==> src/rtl/wb_master_pkg.sv <==
// Shared types and helpers for the single-transfer Wishbone initiator.
// The state enum is kept separate from the global state_t so the names cannot clash.
package wb_master_pkg;

    typedef enum logic [1:0] {
        WBM_IDLE   = 2'd0,
        WBM_ACTIVE = 2'd1,
        WBM_DONE   = 2'd2
    } wbm_state_t;

    localparam int SEL_MAX = 8;

    // Mask that keeps only the select lanes the data port actually has.
    function automatic logic [SEL_MAX-1:0] sel_mask(input int used);
        logic [SEL_MAX-1:0] m;
        m = '0;
        for (int i = 0; i < SEL_MAX; i++) begin
            if (i < used) begin
                m[i] = 1'b1;
            end else begin
                m[i] = 1'b0;
            end
        end
        return m;
    endfunction

endpackage

==> src/rtl/wb_timeout_counter.sv <==
// Cycle counter that flags when a bus wait reaches TIMEOUT cycles.
// A TIMEOUT of 0 means the counter never expires.
module wb_timeout_counter #(
    parameter int TIMEOUT = 255
) (
    input  logic clk_i,
    input  logic rst_ni,
    input  logic clear,
    input  logic enable,
    output logic expired
);

    localparam int CW = (TIMEOUT > 1) ? $clog2(TIMEOUT) : 1;
    localparam logic [CW-1:0] LAST = (TIMEOUT > 0) ? CW'(TIMEOUT - 1) : '0;

    logic [CW-1:0] count_r;

    // Wait-cycle counter: cleared when a cycle starts, advanced while waiting.
    always_ff @(posedge clk_i or negedge rst_ni) begin
        if (!rst_ni) begin
            count_r <= '0;
        end else if (clear) begin
            count_r <= '0;
        end else if (enable) begin
            count_r <= count_r + CW'(1);
        end
    end

    assign expired = (TIMEOUT != 0) ? (count_r == LAST) : 1'b0;

endmodule

==> src/rtl/wb_master_single.sv <==
// Wishbone B4 classic initiator: one READ or WRITE bus cycle per accepted command,
// answered by a one-cycle response strobe carrying read data or an error flag.
module wb_master_single
    import wb_master_pkg::*;
#(
    parameter int ADDR_WIDTH = 16,
    parameter int DATA_WIDTH = 32,
    parameter int GRANULE    = 8,
    parameter int TIMEOUT    = 255
) (
    input  logic                  clk_i,
    input  logic                  rst_ni,
    input  logic                  cmd_valid_i,
    output logic                  cmd_ready_o,
    input  logic                  cmd_we_i,
    input  logic [ADDR_WIDTH-1:0] cmd_adr_i,
    input  logic [DATA_WIDTH-1:0] cmd_dat_i,
    input  logic [SEL_MAX-1:0]    cmd_sel_i,
    output logic                  rsp_valid_o,
    output logic [DATA_WIDTH-1:0] rsp_dat_o,
    output logic                  rsp_err_o,
    output logic [ADDR_WIDTH-1:0] adr_o,
    output logic [DATA_WIDTH-1:0] dat_o,
    input  logic [DATA_WIDTH-1:0] dat_i,
    output logic [SEL_MAX-1:0]    sel_o,
    output logic                  we_o,
    output logic                  stb_o,
    output logic                  cyc_o,
    input  logic                  ack_i,
    input  logic                  err_i
);

    localparam int SEL_USED = DATA_WIDTH / GRANULE;
    localparam logic [SEL_MAX-1:0] SEL_MASK = sel_mask(SEL_USED);

    localparam logic [1:0] ST_IDLE   = 2'(WBM_IDLE);
    localparam logic [1:0] ST_ACTIVE = 2'(WBM_ACTIVE);
    localparam logic [1:0] ST_DONE   = 2'(WBM_DONE);

    logic [1:0] state_r;
    logic [1:0] state_s;
    logic       accept_s;
    logic       ack_ok_s;
    logic       fail_s;
    logic       finish_s;
    logic       count_en_s;
    logic       expired_s;

    assign cmd_ready_o = (state_r == ST_IDLE);
    assign accept_s    = cmd_valid_i & cmd_ready_o;
    assign finish_s    = ack_ok_s | fail_s;

    // Next state; err_i outranks ack_i, and both outrank the timeout.
    always_comb begin
        state_s    = state_r;
        ack_ok_s   = 1'b0;
        fail_s     = 1'b0;
        count_en_s = 1'b0;
        case (state_r)
            ST_IDLE: begin
                if (accept_s) begin
                    state_s = ST_ACTIVE;
                end else begin
                    state_s = ST_IDLE;
                end
            end
            ST_ACTIVE: begin
                if (err_i) begin
                    fail_s  = 1'b1;
                    state_s = ST_DONE;
                end else if (ack_i) begin
                    ack_ok_s = 1'b1;
                    state_s  = ST_DONE;
                end else if (expired_s) begin
                    fail_s  = 1'b1;
                    state_s = ST_DONE;
                end else begin
                    count_en_s = 1'b1;
                    state_s    = ST_ACTIVE;
                end
            end
            ST_DONE: begin
                state_s = ST_IDLE;
            end
            default: begin
                state_s = ST_IDLE;
            end
        endcase
    end

    wb_timeout_counter #(
        .TIMEOUT(TIMEOUT)
    ) u_timeout (
        .clk_i  (clk_i),
        .rst_ni (rst_ni),
        .clear  (accept_s),
        .enable (count_en_s),
        .expired(expired_s)
    );

    // State register and bus-side outputs; command fields are frozen for the whole cycle.
    always_ff @(posedge clk_i or negedge rst_ni) begin
        if (!rst_ni) begin
            state_r <= ST_IDLE;
            cyc_o   <= 1'b0;
            stb_o   <= 1'b0;
            we_o    <= 1'b0;
            adr_o   <= '0;
            dat_o   <= '0;
            sel_o   <= '0;
        end else begin
            state_r <= state_s;
            if (accept_s) begin
                cyc_o <= 1'b1;
                stb_o <= 1'b1;
                we_o  <= cmd_we_i;
                adr_o <= cmd_adr_i;
                dat_o <= cmd_dat_i;
                sel_o <= cmd_sel_i & SEL_MASK;
            end else if (finish_s) begin
                cyc_o <= 1'b0;
                stb_o <= 1'b0;
            end
        end
    end

    // Response outputs; data and status hold until the next response.
    always_ff @(posedge clk_i or negedge rst_ni) begin
        if (!rst_ni) begin
            rsp_valid_o <= 1'b0;
            rsp_err_o   <= 1'b0;
            rsp_dat_o   <= '0;
        end else begin
            rsp_valid_o <= finish_s;
            if (finish_s) begin
                rsp_err_o <= fail_s;
            end
            if (ack_ok_s && !we_o) begin
                rsp_dat_o <= dat_i;
            end
        end
    end

endmodule

==> config.mk <==
export PLATFORM = asap7
export DESIGN_NAME = wb_master_single
export DESIGN_NICKNAME = d
export VERILOG_FILES = /design/src/rtl/wb_master_pkg.sv /design/src/rtl/wb_timeout_counter.sv /design/src/rtl/wb_master_single.sv
export SDC_FILE = /design/constraint.sdc
export NUM_CORES = 1
export LEC_CHECK = 0
export BUFFER_PORTS_ARGS = -buffer_cell BUFx2_ASAP7_75t_R
export CORE_MARGIN = 3
export CORE_UTILIZATION = 45
export CORNER = TC
export DETAILED_ROUTE_END_ITERATION = 7
export GPL_ROUTABILITY_DRIVEN = 0
export GPL_TIMING_DRIVEN = 1
export HOLD_SLACK_MARGIN = 15.0
export PLACE_DENSITY = 0.74
export SYNTH_ARGS = -nofsm -noshare
export SYNTH_HDL_FRONTEND = slang
export SYNTH_SLANG_ARGS = --single-unit
==> constraint.sdc <==
# times in ps, capacitances in fF
create_clock -name clk_i -period 310 [get_ports clk_i]
set_input_delay 31 -clock clk_i [delete_from_list [all_inputs] [get_ports clk_i]]
set_output_delay 31 -clock clk_i [all_outputs]
set_load 2 [all_outputs]
==> asap7_excerpts/config.mk <==
# Some lines of asap7/config.mk
# A value set with ?= is a default, which the design's own settings replace.
export DONT_USE_CELLS          = *x1p*_ASAP7* *xp*_ASAP7*
export DONT_USE_CELLS          += SDF* ICG*
export MIN_ROUTING_LAYER       ?= M2
export MIN_CLK_ROUTING_LAYER   ?= M4
export MAX_ROUTING_LAYER       ?= M7
==> asap7_excerpts/tech.lef <==
# Some lines of asap7/lef/asap7_tech_1x_201209.lef
LAYER M2
  TYPE ROUTING ;
  DIRECTION HORIZONTAL ;
  WIDTH 0.018 ;
  PITCH 0.045 0.036 ;
END M2
LAYER M3
  TYPE ROUTING ;
  DIRECTION VERTICAL ;
  PITCH 0.036 ;
  WIDTH 0.018 ;
END M3
LAYER M4
  TYPE ROUTING ;
  DIRECTION HORIZONTAL ;
  PITCH 0.048 ;
  WIDTH 0.024 ;
END M4
LAYER M5
  TYPE ROUTING ;
  DIRECTION VERTICAL ;
  PITCH 0.048 ;
  WIDTH 0.024 ;
END M5
LAYER M6
  TYPE ROUTING ;
  DIRECTION HORIZONTAL ;
  PITCH 0.064 ;
  WIDTH 0.032 ;
END M6
LAYER M7
  TYPE ROUTING ;
  DIRECTION VERTICAL ;
  PITCH 0.064 ;
  WIDTH 0.032 ;
  TYPE ROUTING ;
  DIRECTION VERTICAL ;
END M7
# Some lines of asap7/lef/asap7sc7p5t_28_R_1x_220121a.lef
SITE asap7sc7p5t
  CLASS CORE ;
  SIZE 0.054 BY 0.270 ;
END asap7sc7p5t
==> asap7_excerpts/setRC.tcl <==
# Some lines of asap7/setRC.tcl
# Resistance in kohm and capacitance in fF, per um of wire. Final timing uses extracted values instead.
set_layer_rc -layer M2 -resistance 4.62311E-02 -capacitance 1.84542E-01
set_layer_rc -layer M3 -resistance 3.63251E-02 -capacitance 1.53955E-01
set_layer_rc -layer M4 -resistance 2.03083E-02 -capacitance 1.89434E-01
set_layer_rc -layer M5 -resistance 1.93005E-02 -capacitance 1.71593E-01
set_layer_rc -layer M6 -resistance 1.18619E-02 -capacitance 1.76146E-01
set_layer_rc -layer M7 -resistance 1.25311E-02 -capacitance 1.47030E-01
set_wire_rc -signal -resistance 3.23151E-02 -capacitance 1.73323E-01
set_wire_rc -clock -resistance 5.13971E-02 -capacitance 1.44549E-01
==> asap7_excerpts/cells.lib <==
/* Excerpt of the cell library that the flow read, with its values unchanged. It holds, for a
   selection of cell families, the type with the most instances after synthesis of the first run. It
   also covers part of the worst setup path after synthesis of the first run. Some of that path's
   arcs have their delay table, in full. Units and nominal conditions, the same in each file, are
   given once. Other cells, attributes and tables are omitted. */
/* asap7/lib/NLDM/asap7sc7p5t_AO_RVT_TT_nldm_211120.lib.gz */
library (asap7sc7p5t_AO_RVT_TT_nldm_211120) {
  delay_model : table_lookup;
  capacitive_load_unit (1,ff);
  leakage_power_unit : "1pW";
  time_unit : "1ps";
  voltage_unit : "1V";
  nom_temperature : 25;
  nom_voltage : 0.7;
  operating_conditions (PVT_0P7V_25C) {
    process : 1;
    temperature : 25;
    voltage : 0.7;
  }
  cell (AO21x1_ASAP7_75t_R) {
    area : 0.08748;
    leakage_power () {
      value : 121.333;
    }
    pin (Y) {
      direction : output;
      function : "(A1 * A2) + (B)";
    }
    pin (A1) {
      direction : input;
      capacitance : 0.556025;
      rise_capacitance : 0.556025;
      fall_capacitance : 0.547479;
    }
    pin (A2) {
      direction : input;
      capacitance : 0.57002;
      rise_capacitance : 0.57002;
      fall_capacitance : 0.56961;
    }
    pin (B) {
      direction : input;
      capacitance : 0.570737;
      rise_capacitance : 0.56451;
      fall_capacitance : 0.570737;
    }
  }
}
/* asap7/lib/NLDM/asap7sc7p5t_INVBUF_RVT_TT_nldm_220122.lib.gz */
library (asap7sc7p5t_INVBUF_RVT_TT_nldm_211120) {
  cell (INVx1_ASAP7_75t_R) {
    area : 0.04374;
    leakage_power () {
      value : 51.1588;
    }
    pin (Y) {
      direction : output;
      function : "!A";
    }
    pin (A) {
      direction : input;
      capacitance : 0.619928;
      rise_capacitance : 0.619928;
      fall_capacitance : 0.619647;
    }
  }
}
/* asap7/lib/NLDM/asap7sc7p5t_SEQ_RVT_TT_nldm_220123.lib */
library (asap7sc7p5t_SEQ_RVT_TT_nldm_220123) {
  lu_table_template (delay_template_7x7) {
    variable_1 : input_net_transition;
    variable_2 : total_output_net_capacitance;
  }
  cell (DFFASRHQNx1_ASAP7_75t_R) {
    area : 0.37908;
    leakage_power () {
      value : 288.555;
    }
    pin (QN) {
      direction : output;
      function : "IQN";
      timing () {
        related_pin : "CLK";
        timing_sense : non_unate;
        timing_type : rising_edge;
        cell_fall (delay_template_7x7) {
          index_1 ("5, 10, 20, 40, 80, 160, 320");
          index_2 ("0.72, 1.44, 2.88, 5.76, 11.52, 23.04, 46.08");
          values ( \
            "52.3163, 58.133, 67.2161, 80.6453, 102.26, 141.037, 216.121", \
            "54.0278, 59.8579, 68.9454, 82.3745, 103.994, 142.767, 217.848", \
            "57.3852, 63.2169, 72.3062, 85.7377, 107.359, 146.133, 221.215", \
            "63.0432, 68.8819, 77.9739, 91.4094, 113.046, 151.79, 226.828", \
            "71.2421, 77.1001, 86.1947, 99.6339, 121.274, 160.028, 235.072", \
            "82.509, 88.3227, 97.4044, 110.844, 132.466, 171.227, 246.26", \
            "97.6352, 103.419, 112.47, 125.896, 147.549, 186.348, 261.403" \
          );
        }
      }
    }
    pin (CLK) {
      direction : input;
      capacitance : 0.462899;
      rise_capacitance : 0.462899;
      fall_capacitance : 0.461096;
    }
    pin (D) {
      direction : input;
      capacitance : 0.561679;
      rise_capacitance : 0.561679;
      fall_capacitance : 0.558755;
    }
    pin (RESETN) {
      direction : input;
      capacitance : 0.73979;
      rise_capacitance : 0.73979;
      fall_capacitance : 0.737324;
    }
    pin (SETN) {
      direction : input;
      capacitance : 1.07945;
      rise_capacitance : 1.07724;
      fall_capacitance : 1.07945;
    }
    ff (IQN,IQNN) {
      clear : "!SETN";
      clocked_on : "CLK";
      next_state : "!D";
      preset : "!RESETN";
    }
  }
}
/* asap7/lib/NLDM/asap7sc7p5t_SIMPLE_RVT_TT_nldm_211120.lib.gz */
library (asap7sc7p5t_SIMPLE_RVT_TT_nldm_211120) {
  lu_table_template (delay_template_7x7_x1) {
    variable_1 : input_net_transition;
    variable_2 : total_output_net_capacitance;
  }
  cell (OR5x1_ASAP7_75t_R) {
    area : 0.11664;
    pin (Y) {
      direction : output;
      function : "(A) + (B) + (C) + (D) + (E)";
      timing () {
        related_pin : "E";
        timing_sense : positive_unate;
        timing_type : combinational;
        cell_fall (delay_template_7x7_x1) {
          index_1 ("5, 10, 20, 40, 80, 160, 320");
          index_2 ("0.72, 1.44, 2.88, 5.76, 11.52, 23.04, 46.08");
          values ( \
            "45.4282, 49.9858, 57.2298, 69.0952, 89.6148, 127.793, 202.651", \
            "46.5301, 51.051, 58.3369, 70.1981, 90.7104, 128.885, 203.747", \
            "48.4148, 52.9409, 60.2208, 72.0801, 92.6114, 130.787, 205.631", \
            "51.6454, 56.1852, 63.4548, 75.3126, 95.836, 134.026, 208.878", \
            "56.4926, 61.1164, 68.4875, 80.4544, 101.062, 139.182, 214.048", \
            "62.7173, 67.5539, 75.1443, 87.3886, 108.389, 146.953, 221.826", \
            "71.0968, 76.2651, 84.3625, 97.1768, 118.579, 157.382, 232.573" \
          );
        }
      }
    }
    pin (A) {
      direction : input;
      capacitance : 0.516661;
      rise_capacitance : 0.516661;
      fall_capacitance : 0.515297;
    }
    pin (B) {
      direction : input;
      capacitance : 0.469667;
      rise_capacitance : 0.458156;
      fall_capacitance : 0.469667;
    }
    pin (C) {
      direction : input;
      capacitance : 0.468006;
      rise_capacitance : 0.456165;
      fall_capacitance : 0.468006;
    }
    pin (D) {
      direction : input;
      capacitance : 0.468636;
      rise_capacitance : 0.457041;
      fall_capacitance : 0.468636;
    }
    pin (E) {
      direction : input;
      capacitance : 0.505944;
      rise_capacitance : 0.493509;
      fall_capacitance : 0.505944;
    }
  }
}
### Use of the excerpt's cells after synthesis of the first run

Cells by type
* INVx1: count 98, area 4.287 um^2
* DFFASRHQNx1: count 97, area 36.771 um^2
* AO21x1: count 55, area 4.811 um^2
* OR5x1: count 6, area 0.700 um^2
* other types (22): count 180, area 16.840 um^2
* total: count 436, area 63.408 um^2

### Slew, load and delay along the worst setup path after synthesis of the first run

OpenSTA, ideal clock, no wires.

* path kind: register -> register
* clock arrival at the launching flip-flop: 0.0 ps

Arc by arc
* DFFASRHQNx1: arc CLK to QN, edge in and out rise to fall, input transition 0.0 ps, fanout 5, output load 3.56 fF, cell delay 68.7 ps
* OR2x2: arc B to Y, edge in and out fall to fall, input transition 42.5 ps, fanout 1, output load 0.51 fF, cell delay 31.5 ps
* OR5x1: arc E to Y, edge in and out fall to fall, input transition 9.1 ps, fanout 6, output load 3.74 fF, cell delay 61.7 ps
* OR5x1: arc E to Y, edge in and out fall to fall, input transition 37.2 ps, fanout 1, output load 0.91 fF, cell delay 52.4 ps
* AOI211x1: arc A2 to Y, edge in and out fall to rise, input transition 17.9 ps, fanout 1, output load 0.56 fF, cell delay 15.1 ps

* arrival: 229.3 ps
* required time: 281.5 ps
* setup slack: 52.1 ps

==> results of run 1 <==
## worst paths after layout
path,slack (ps),from,end,cells after the start
max in group asynchronous,204,rst_ni,rsp_dat_o[13],5
min reg2reg,56,cyc_o,cyc_o,1
min,20,dat_i[30],rsp_dat_o[30],4
max reg2reg,30,rsp_valid_o,rsp_dat_o[20],5
min in group asynchronous,31,rst_ni,dat_o[31],5
max,30,rsp_valid_o,rsp_dat_o[20],5
## registers in the layout, indices dropped and copies added, names as in the netlist, 4 cells and up
signal,flops
adr_o,16
dat_o,32
rsp_dat_o,32
sel_o,4
u_timeout.count_r,8
## power groups by stage
stage               sequential (W)  combinational [W]  clock [W]
floorplan                 0.000612           0.000405          0
global placement          0.000620           0.000621          0
detailed placement        0.000622           0.000626          0
CTS                       0.000611           0.000664   0.000241
global route              0.000620           0.000707   0.000251
finish                    0.000613           0.000668   0.000238
## Yosys cell counts
master and number:
INVx1 98, DFFASRHQNx1 97, AO21x1 55, AND2x2 53
NAND2x1 35, OA21x2 35, BUFx2 18, AND3x1 7
OR5x1 6, BUFx3 5, AND4x1 3, BUFx6f 3
NOR2x1 3, OR2x2 3, AO31x2 2, AOI21x1 2
OR4x1 2, AND5x1 1, AOI211x1 1, INVx3 1
OA31x2 1, OAI21x1 1, OR3x1 1, TIEHIx1 1
TIELOx1 1, XNOR2x2 1
## layout make-up
type | count | area, sq um | share of cell area (%)
clock buffer | 16 | 2.03 | 2.07
inverter | 99 | 4.36 | 4.44
multi-input combinational | 212 | 20.0 | 20.4
sequential | 97 | 36.8 | 37.5
tap | 86 | 2.51 | 2.56
tie | 101 | 4.42 | 4.50
timing repair buffer | 379 | 28.0 | 28.5
## metrics by stage
stage	std cells	setup slack (ps)	area [sq um]	hold WS, ps
final	990	29.8	98.1	19.7
after global placement	782	47.6	82.1	53.3
after global routing	990	19.4	98.1	15.2
after floorplan	535	52.1	67.7	9.84
after CTS	958	37.8	95.7	-2.95
after detailed placement	782	44.0	82.1	53.0
## worst max-delay path, stage by stage, from the launching register on
cell and delay [ps]:
DFFASRHQNx1 88, INVx3 16, OR5x1 50, BUFx6f 42, NAND2x1 25, OA21x2 24
## cell families after synthesis
logic type | count (synthesis) | share of synthesized area, %
DFF | 97 | 58.0
and+or+nand+nor | 114 | 16.2
AOI/OAI and AO/OA | 97 | 15.1
xor gates and xnor gates | 1 | 0.253
buffers and inverters | 125 | 10.3
other | 2 | 0.138
## placed cells by master (no fill, tap or decap), types with 3 or more instances in the layout
cell type	Yosys	final
AND2x2	53	53
AND3x1	7	7
AND4x1	3	3
AO21x1	55	55
BUFx10	0	4
BUFx2	18	372
BUFx3	5	6
BUFx4	0	9
DFFASRHQNx1	97	97
INVx1	98	98
NAND2x1	35	35
NOR2x1	3	3
OA21x2	35	35
OR2x2	3	3
OR5x1	6	6
TIEHIx1	1	97
TIELOx1	1	4
## layer usage
metal / up-vias / share of wire, %
M7: - / 0
M6: 0 / 0
M5: 0 / 8.5
M4: 129 / 16
M3: 435 / 46
M2: 2995 / 30
M1: 2149 / -
==> metrics.md, run 1 <==
| Metric | Value |
|---|---|
| Status | finished, final reports clean |
| Layout Nets | 993 |
| Clock buffer count from CTS | 9 |
| Final setup TNS | 0 ps |
| Peak supply drop | 7060 uV |
| Clock sinks | 97 |
| Root Buffer | BUFx4 |
| Largest net degree at the start of global routing | 62 |
| Switching Fraction | 34.4% |
| # hold bufs at CTS | 160 |
| Clock transition at path regs | 27 ps |
| Vias | 5708 |
| GR Util M3 | 14.2% |
| Power Density | 15500 nW/um^2 |
| Diode count | 0 |
| CP endpoint kind | flop |
| Maxcap violations | 0 |
| Detailed Route Iter0 Violations | 89 |
| Fill cells | 634 |
| Initial DRT Pass Iterations | 4 |
| CORE AREA | 137 sq um |
| Cell taking the most area after synthesis | DFFASRHQNx1 |
| IO buf count | 179 |
| Post-cts sizing count | 0 |
| Util after Layout | 71.4% |
| Vias in the first global route | 5289 |
| Die area | 319 sq um |
| Grt ovf | 0 |
| Relative slew slack | 44.5% |
| Worst hold path type | in -> reg |
| Final Skew | 3.76 ps |
| CTS H-tree lvls | 3 |
| Synth Cell Area | 63.4 sq um |
| Yosys synthesis warning count | 1 |
| Total internal power | 0.000997 W |
| Fin. max-slew vios | 0 |
| Yosys reg bits | 97 |
| Row cnt | 43 |
| First-pass GRT wire length | 2.90 mm |
| Static leakage | 69.1 nW |
| Fin. Hold Viols | 0 |
| Post-route minimum period | 280 ps |
| I/O pin total | 188 |
| RSZ-0062 raised after global routing | no |
| Net switching power | 0.000522 W |
| CP Launch Type | flop |
| Detailed Route WL | 2.00 mm |
| Final Cycle Share | 90.4% |
| CP Class | reg -> reg |
| FMAX | 3570 MHz |
| Share of layout cells above drive strength 1 | 54.3% |
| Maximum root-to-sink buffer count | 2 |
| Post-DRT Antenna Nets | 0 |
| Seq/Total Area, Yosys | 58.0% |
| Die Width | 17.9 microns |
| Via/cell ratio | 5.77 |
| Slew @ Worst Pin | 178 ps |
| Remaining DRCs | 0 |
| Post-route M2 wirelength | 599 microns |
| Grt M2 use | 12.9% |
| Synth area leaders | DFFASRHQNx1 58%, AO21x1 7.6%, AND2x2 7.3% |
| Crit-path max FO | 50 |
| Synth top area share | 58.0% |
| M4 Use GR | 5.01% |
| Initial Utilization | 46.2% |
| Chip height | 17.9 microns |
| Detail Placement HPWL | 1.35 mm |
| Area grow syn2layout | 54.7% |
| Seq pwr share | 40.3% |
| Setup Buffers After CTS | 0 |
| Final Setup Violations | 0 |
| Clk pwr share | 15.7% |
| Comb power frac | 44.0% |
| Avg Cell Area, Syn | 0.145 sq um |
| M4 wire length | 314 microns |
| Global route hottest layer | M3 |
| Overall routing resource usage | 7.23% |
| Critical path arrival | 329 ps |
| Worst-Skew Late Latency | 65 ps |
| Post-Synthesis Cells | 436 |
| Detail Route M3 WL | 914 microns |
| Worst Path Required | 358 ps |
| TritonCTS clock tree | done |
| Cell variety after synth | 26 |
| Avg WL per Cell | 2.02 microns |
| Tot Pwr | 0.00152 W |
No activity file was read; power rests on OpenSTA's default activity.
==> run 2, diff against run 1 <==
--- a/config.mk
+++ b/config.mk
@@ -13,7 +13,7 @@
 export GPL_ROUTABILITY_DRIVEN = 0
 export GPL_TIMING_DRIVEN = 1
 export HOLD_SLACK_MARGIN = 15.0
-export PLACE_DENSITY = 0.74
+export PLACE_DENSITY = 0.77
 export SYNTH_ARGS = -nofsm -noshare
 export SYNTH_HDL_FRONTEND = slang
 export SYNTH_SLANG_ARGS = --single-unit
==> metrics.md, run 2 (same netlist as run 1, synthesis figures left out) <==
| Metric | Value |
|---|---|
| Most frequent cells in the layout | 380 x BUFx2, 98 x INVx1, 97 x DFFASRHQNx1, 97 x TIEHIx1, 55 x AO21x1 |
| Final Non-Filler Cells | 1004 |
| TritonCTS clock tree | done |
| Seq pwr share | 40.4% |
| Chip height | 17.9 microns |
| FMAX | 3550 MHz |
| Final Cycle Share | 91.0% |
| Total internal power | 0.000980 W |
| Relative slew slack | 32.6% |
| Slew @ Worst Pin | 216 ps |
| I/O pin total | 188 |
| Fin. Hold Viols | 0 |
| Net switching power | 0.000541 W |
| CTS H-tree lvls | 3 |
| Vias | 5809 |
| GR Util M3 | 14.2% |
| Share of layout cells above drive strength 1 | 55.0% |
| Row cnt | 43 |
| RSZ-0062 raised after global routing | no |
| Fin. max-slew vios | 0 |
| Die Width | 17.9 microns |
| Worst Path Required | 360 ps |
| Grt ovf | 0 |
| Layout Nets | 1007 |
| Root Buffer | BUFx4 |
| Placed cell areas | 82.5 sq um |
| Largest net degree at the start of global routing | 47 |
| Initial Utilization | 46.2% |
| CORE AREA | 137 sq um |
| Post-route cell area | 99.0 sq um |
| Global route hottest layer | M3 |
| Area grow syn2layout | 56.1% |
| Util after Layout | 72.1% |
| Worst-Skew Late Latency | 67 ps |
| Status | finished, final reports clean |
| Final Setup Violations | 0 |
| Final hold slack | 18.8 ps |
| Worst Hold Depth | 4 |
| Power Density | 15400 nW/um^2 |
| Detailed Route Iter0 Violations | 110 |
| Detailed Route WL | 2.11 mm |
| IO buf count | 179 |
| M4 Use GR | 4.68% |
| Worst hold path type | in -> reg |
| Clk pwr share | 14.5% |
| Maxcap violations | 0 |
| Post-route minimum period | 282 ps |
| Detail Placement HPWL | 1.42 mm |
| Commonest non-fill, non-tap cell in the layout | BUFx2 |
| Grt M2 use | 13.5% |
| Critical path arrival | 332 ps |
| First-pass GRT wire length | 2.97 mm |
| Remaining DRCs | 0 |
| Switching Fraction | 35.6% |
| CP Class | reg -> reg |
| Static leakage | 70.3 nW |
| Comb power frac | 45.1% |
| Initial DRT Pass Iterations | 4 |
| Die area | 319 sq um |
| Final setup TNS | 0 ps |
| Clock transition at path regs | 27 ps |
| Crit-path max FO | 15 |
| Clock sinks | 97 |
| Final Skew | 5.10 ps |
| FF/Latch Area | 36.8 sq um |
| Maximum root-to-sink buffer count | 2 |
| Largest registers | dat_o (32), rsp_dat_o (32), adr_o (16) |
| Diode count | 0 |
| Multi-input logic area | 20.0 sq um |
| Cells on worst reg2reg path | 5 |
| Overall routing resource usage | 7.38% |
| Placed Instances | 787 |
| Vias in the first global route | 5477 |
| Post-DRT Antenna Nets | 0 |
| Peak supply drop | 7360 uV |
| Setup Buffers After CTS | 0 |
| Via/cell ratio | 5.79 |
| Avg WL per Cell | 2.10 microns |
| CP Launch Type | flop |
| CP endpoint kind | flop |
| Clock buffer count from CTS | 9 |
| Fill cells | 597 |
[run 2: final cells by class]
class                           count  share of cell area [%]
Tap cell                           86                    2.53
Clock buffer                       13                    1.59
Tie cell                          101                    4.46
Timing Repair Buffer              393                    29.4
Clock inverter                      3                   0.250
Inverter                           99                    4.40
Sequential cell                    97                    37.2
Multi-Input combinational cell    212                    20.2
[run 2: critical path, cell delays in order (launching register included)]
cell	delay, ps
DFFASRHQNx1	79
OR5x1	83
BUFx6f	42
NAND2x1	16
OA21x2	25
BUFx2	18
[run 2: path summary, 6_finish.rpt]
path	start	to	slack (ps)
setup / recovery	state_r[0]	rsp_dat_o[19]	28
hold reg to reg	cyc_o	cyc_o	56
min in group asynchronous	rst_ni	rsp_dat_o[7]	32
max in group asynchronous	rst_ni	dat_o[30]	188
setup reg to reg	state_r[0]	rsp_dat_o[19]	28
hold / removal	cmd_sel_i[0]	sel_o[0]	19
[run 2: routing by layer]
layer  up-vias  routed length (microns)
M1        2177                        -
M2        3038                      610
M3         448                      990
M4         144                      321
M5           2                      186
M6           0                        0
M7           -                        0
[run 2: power groups by stage]
stage | registers (W) | logic [W] | clock network (W)
after global placement | 0.000619 | 0.000627 | 0
after global routing | 0.000621 | 0.000722 | 0.000234
final | 0.000615 | 0.000685 | 0.000220
after CTS | 0.000611 | 0.000672 | 0.000223
after floorplan | 0.000612 | 0.000405 | 0
after detailed placement | 0.000622 | 0.000633 | 0
[run 2: metrics by stage]
stage                     total power (W)  setup WS, ps
final                             0.00152          27.9
after global routing              0.00158          23.0
after floorplan                   0.00102          52.1
after global placement            0.00125          47.3
after detailed placement          0.00125          42.5
after CTS                         0.00151          33.7
[run 2: what timing repair did]
| item | 4_1_cts | 5_1_grt |
|---|---|---|
| resized for setup | 0 | 0 |
| endpoints found under the hold margin | 135 | 32 |
| hold buffers | 161 | 40 |
==> run 3, diff against run 2 <==
==> constraint.sdc (replaced) <==
# times in ps, capacitances in fF
create_clock -name clk_i -period 280 [get_ports clk_i]
set_input_delay 28 -clock clk_i [delete_from_list [all_inputs] [get_ports clk_i]]
set_output_delay 28 -clock clk_i [all_outputs]
set_load 2 [all_outputs]
==> metrics.md, run 3 (same netlist as run 1, synthesis figures left out) <==
| Metric | Value |
|---|---|
| Fin. Hold Viols | 0 |
| Tot Pwr | 0.00172 W |
| Chip height | 17.9 microns |
| Switching Fraction | 34.6% |
| Overall routing resource usage | 7.34% |
| Remaining DRCs | 0 |
| Die area | 319 sq um |
| M4 wire length | 315 microns |
| Worst-Skew Late Latency | 65 ps |
| Crit-path max FO | 17 |
| Row cnt | 43 |
| Worst setup startpoint | state_r[0] |
| Clock sinks | 97 |
| Final setup TNS | 0 ps |
| Comb power frac | 46.2% |
| Initial Utilization | 46.2% |
| Share of layout cells above drive strength 1 | 55.5% |
| Final Skew | 4.19 ps |
| FMAX | 3710 MHz |
| Largest net degree at the start of global routing | 46 |
| Root Buffer | BUFx4 |
| Largest registers | dat_o (32), rsp_dat_o (32), adr_o (16) |
| CP endpoint kind | flop |
| CP Cell Sequence | OR5x1, BUFx3, NAND2x1, OA21x2, BUFx2 |
| Detail Route M3 WL | 956 microns |
| CP Launch Type | flop |
| Total internal power | 0.00112 W |
| Avg WL per Cell | 2.03 microns |
| Net switching power | 0.000594 W |
| Detailed Route Iter0 Violations | 86 |
| Post-route minimum period | 270 ps |
| Detail Placement HPWL | 1.40 mm |
| Final Cycle Share | 96.3% |
| Grt ovf | 0 |
| Power Density | 17200 nW/um^2 |
| RSZ-0062 raised after global routing | no |
| Seq pwr share | 39.5% |
| Final Setup Violations | 0 |
| Most frequent cells in the layout | 390 x BUFx2, 98 x INVx1, 97 x DFFASRHQNx1, 97 x TIEHIx1, 55 x AO21x1 |
| RR Startpoint | state_r[0] |
| Peak supply drop | 8520 uV |
| Static leakage | 71.6 nW |
| Vias | 5798 |
| Vias in the first global route | 5425 |
| Worst setup path end | rsp_dat_o[25] |
| Worst path max stage delay | 78 ps |
| TritonCTS clock tree | done |
| Worst Path Required | 329 ps |
| Initial DRT Pass Iterations | 4 |
| Fin. max-slew vios | 0 |
| Clk pwr share | 14.3% |
| Maxcap violations | 0 |
| Detailed Route WL | 2.06 mm |
| Clock buffer count from CTS | 9 |
| Worst r2r dst | rsp_dat_o[25] |
| Die Width | 17.9 microns |
| Relative slew slack | 35.5% |
| Commonest non-fill, non-tap cell in the layout | BUFx2 |
| Clock transition at path regs | 27 ps |
| Diode count | 0 |
| Post-route M2 wirelength | 608 microns |
| Layout Nets | 1019 |
| Setup Buffers After CTS | 0 |
| Post-DRT Antenna Nets | 0 |
| Area grow syn2layout | 57.6% |
| IO buf count | 179 |
| Flop-to-flop setup slack | 10 ps |
| Via/cell ratio | 5.71 |
| I/O pin total | 188 |
| Worst hold path type | in -> reg |
| Cells on worst reg2reg path | 5 |
| Critical path arrival | 318 ps |
| CP Class | reg -> reg |
| Critical Path Slowest Stage Cell | DFFASRHQNx1 |
| CORE AREA | 137 sq um |
| Maximum root-to-sink buffer count | 2 |
| Status | finished, final reports clean |
| CTS H-tree lvls | 3 |
| Final hold slack | 18.6 ps |
| First-pass GRT wire length | 2.96 mm |
| Slew @ Worst Pin | 206 ps |
## run 3: changes by cell type in the layout (fill, tap and decap cells not counted), sizes merged
cell and change:
BUF +13, INV -2
## run 3: metrics by stage
| stage | setup WS [ps] | util [%] | std cells | area [sq um] |
|---|---|---|---|---|
| after floorplan | 22.1 | - | 535 | 67.7 |
| after global placement | 32.4 | 60.2 | 789 | 82.7 |
| after detailed placement | 28.8 | 60.2 | 789 | 82.7 |
| after CTS | 6.04 | 70.1 | 966 | 96.3 |
| after global routing | 0.741 | 72.8 | 1015 | 99.9 |
| final | 10.5 | 72.8 | 1015 | 99.9 |
## run 3: cell type report
cell class                      instances  area [sq um]
Clock buffer                           14          1.75
Inverter                               99          4.36
Clock inverter                          1        0.0729
Fill cell                             613          37.4
Timing Repair Buffer                  405          30.0
Sequential cell                        97          36.8
Tap cell                               86          2.51
Tie cell                              101          4.42
Multi-Input combinational cell        212          20.0
## run 3: worst min-delay path by stage
stage,cells after the start,to,from
final,4,rsp_dat_o[10],dat_i[10]
after global routing,4,rsp_dat_o[10],dat_i[10]
after CTS,3,adr_o[13],cmd_adr_i[13]
after detailed placement,1,rsp_dat_o[9],rst_ni
after global placement,1,rsp_dat_o[9],rst_ni
after floorplan,0,adr_o[0],rst_ni
## run 3: what timing repair did
item,4_1_cts,5_1_grt
hold buffers,162,49
setup endpoints to repair,0,8
gates resized for setup,0,1
hold endpoints to repair,131,32
## run 3: worst max-delay path, delay by kind of cell (launching register included)
kind,cells,cell delay [ps]
and+or+nand+nor,2,85
DFF,1,78
AOI/OAI and AO/OA,1,26
buffers and inverters,2,60
## run 3: per-layer routing
layer | vias up | GRT usage, %
M7 | - | 0
M4 | 131 | 4.88
M2 | 3015 | 13.3
M3 | 450 | 14.0
M5 | 2 | 4.20
M1 | 2200 | -
M6 | 0 | 0
## run 3: power groups by stage
stage	registers (W)	clock network, W	logic [W]
final	0.000678	0.000246	0.000793
after global routing	0.000687	0.000259	0.000837
after CTS	0.000676	0.000248	0.000779
after detailed placement	0.000688	0	0.000700
after global placement	0.000685	0	0.000693
after floorplan	0.000677	0	0.000448
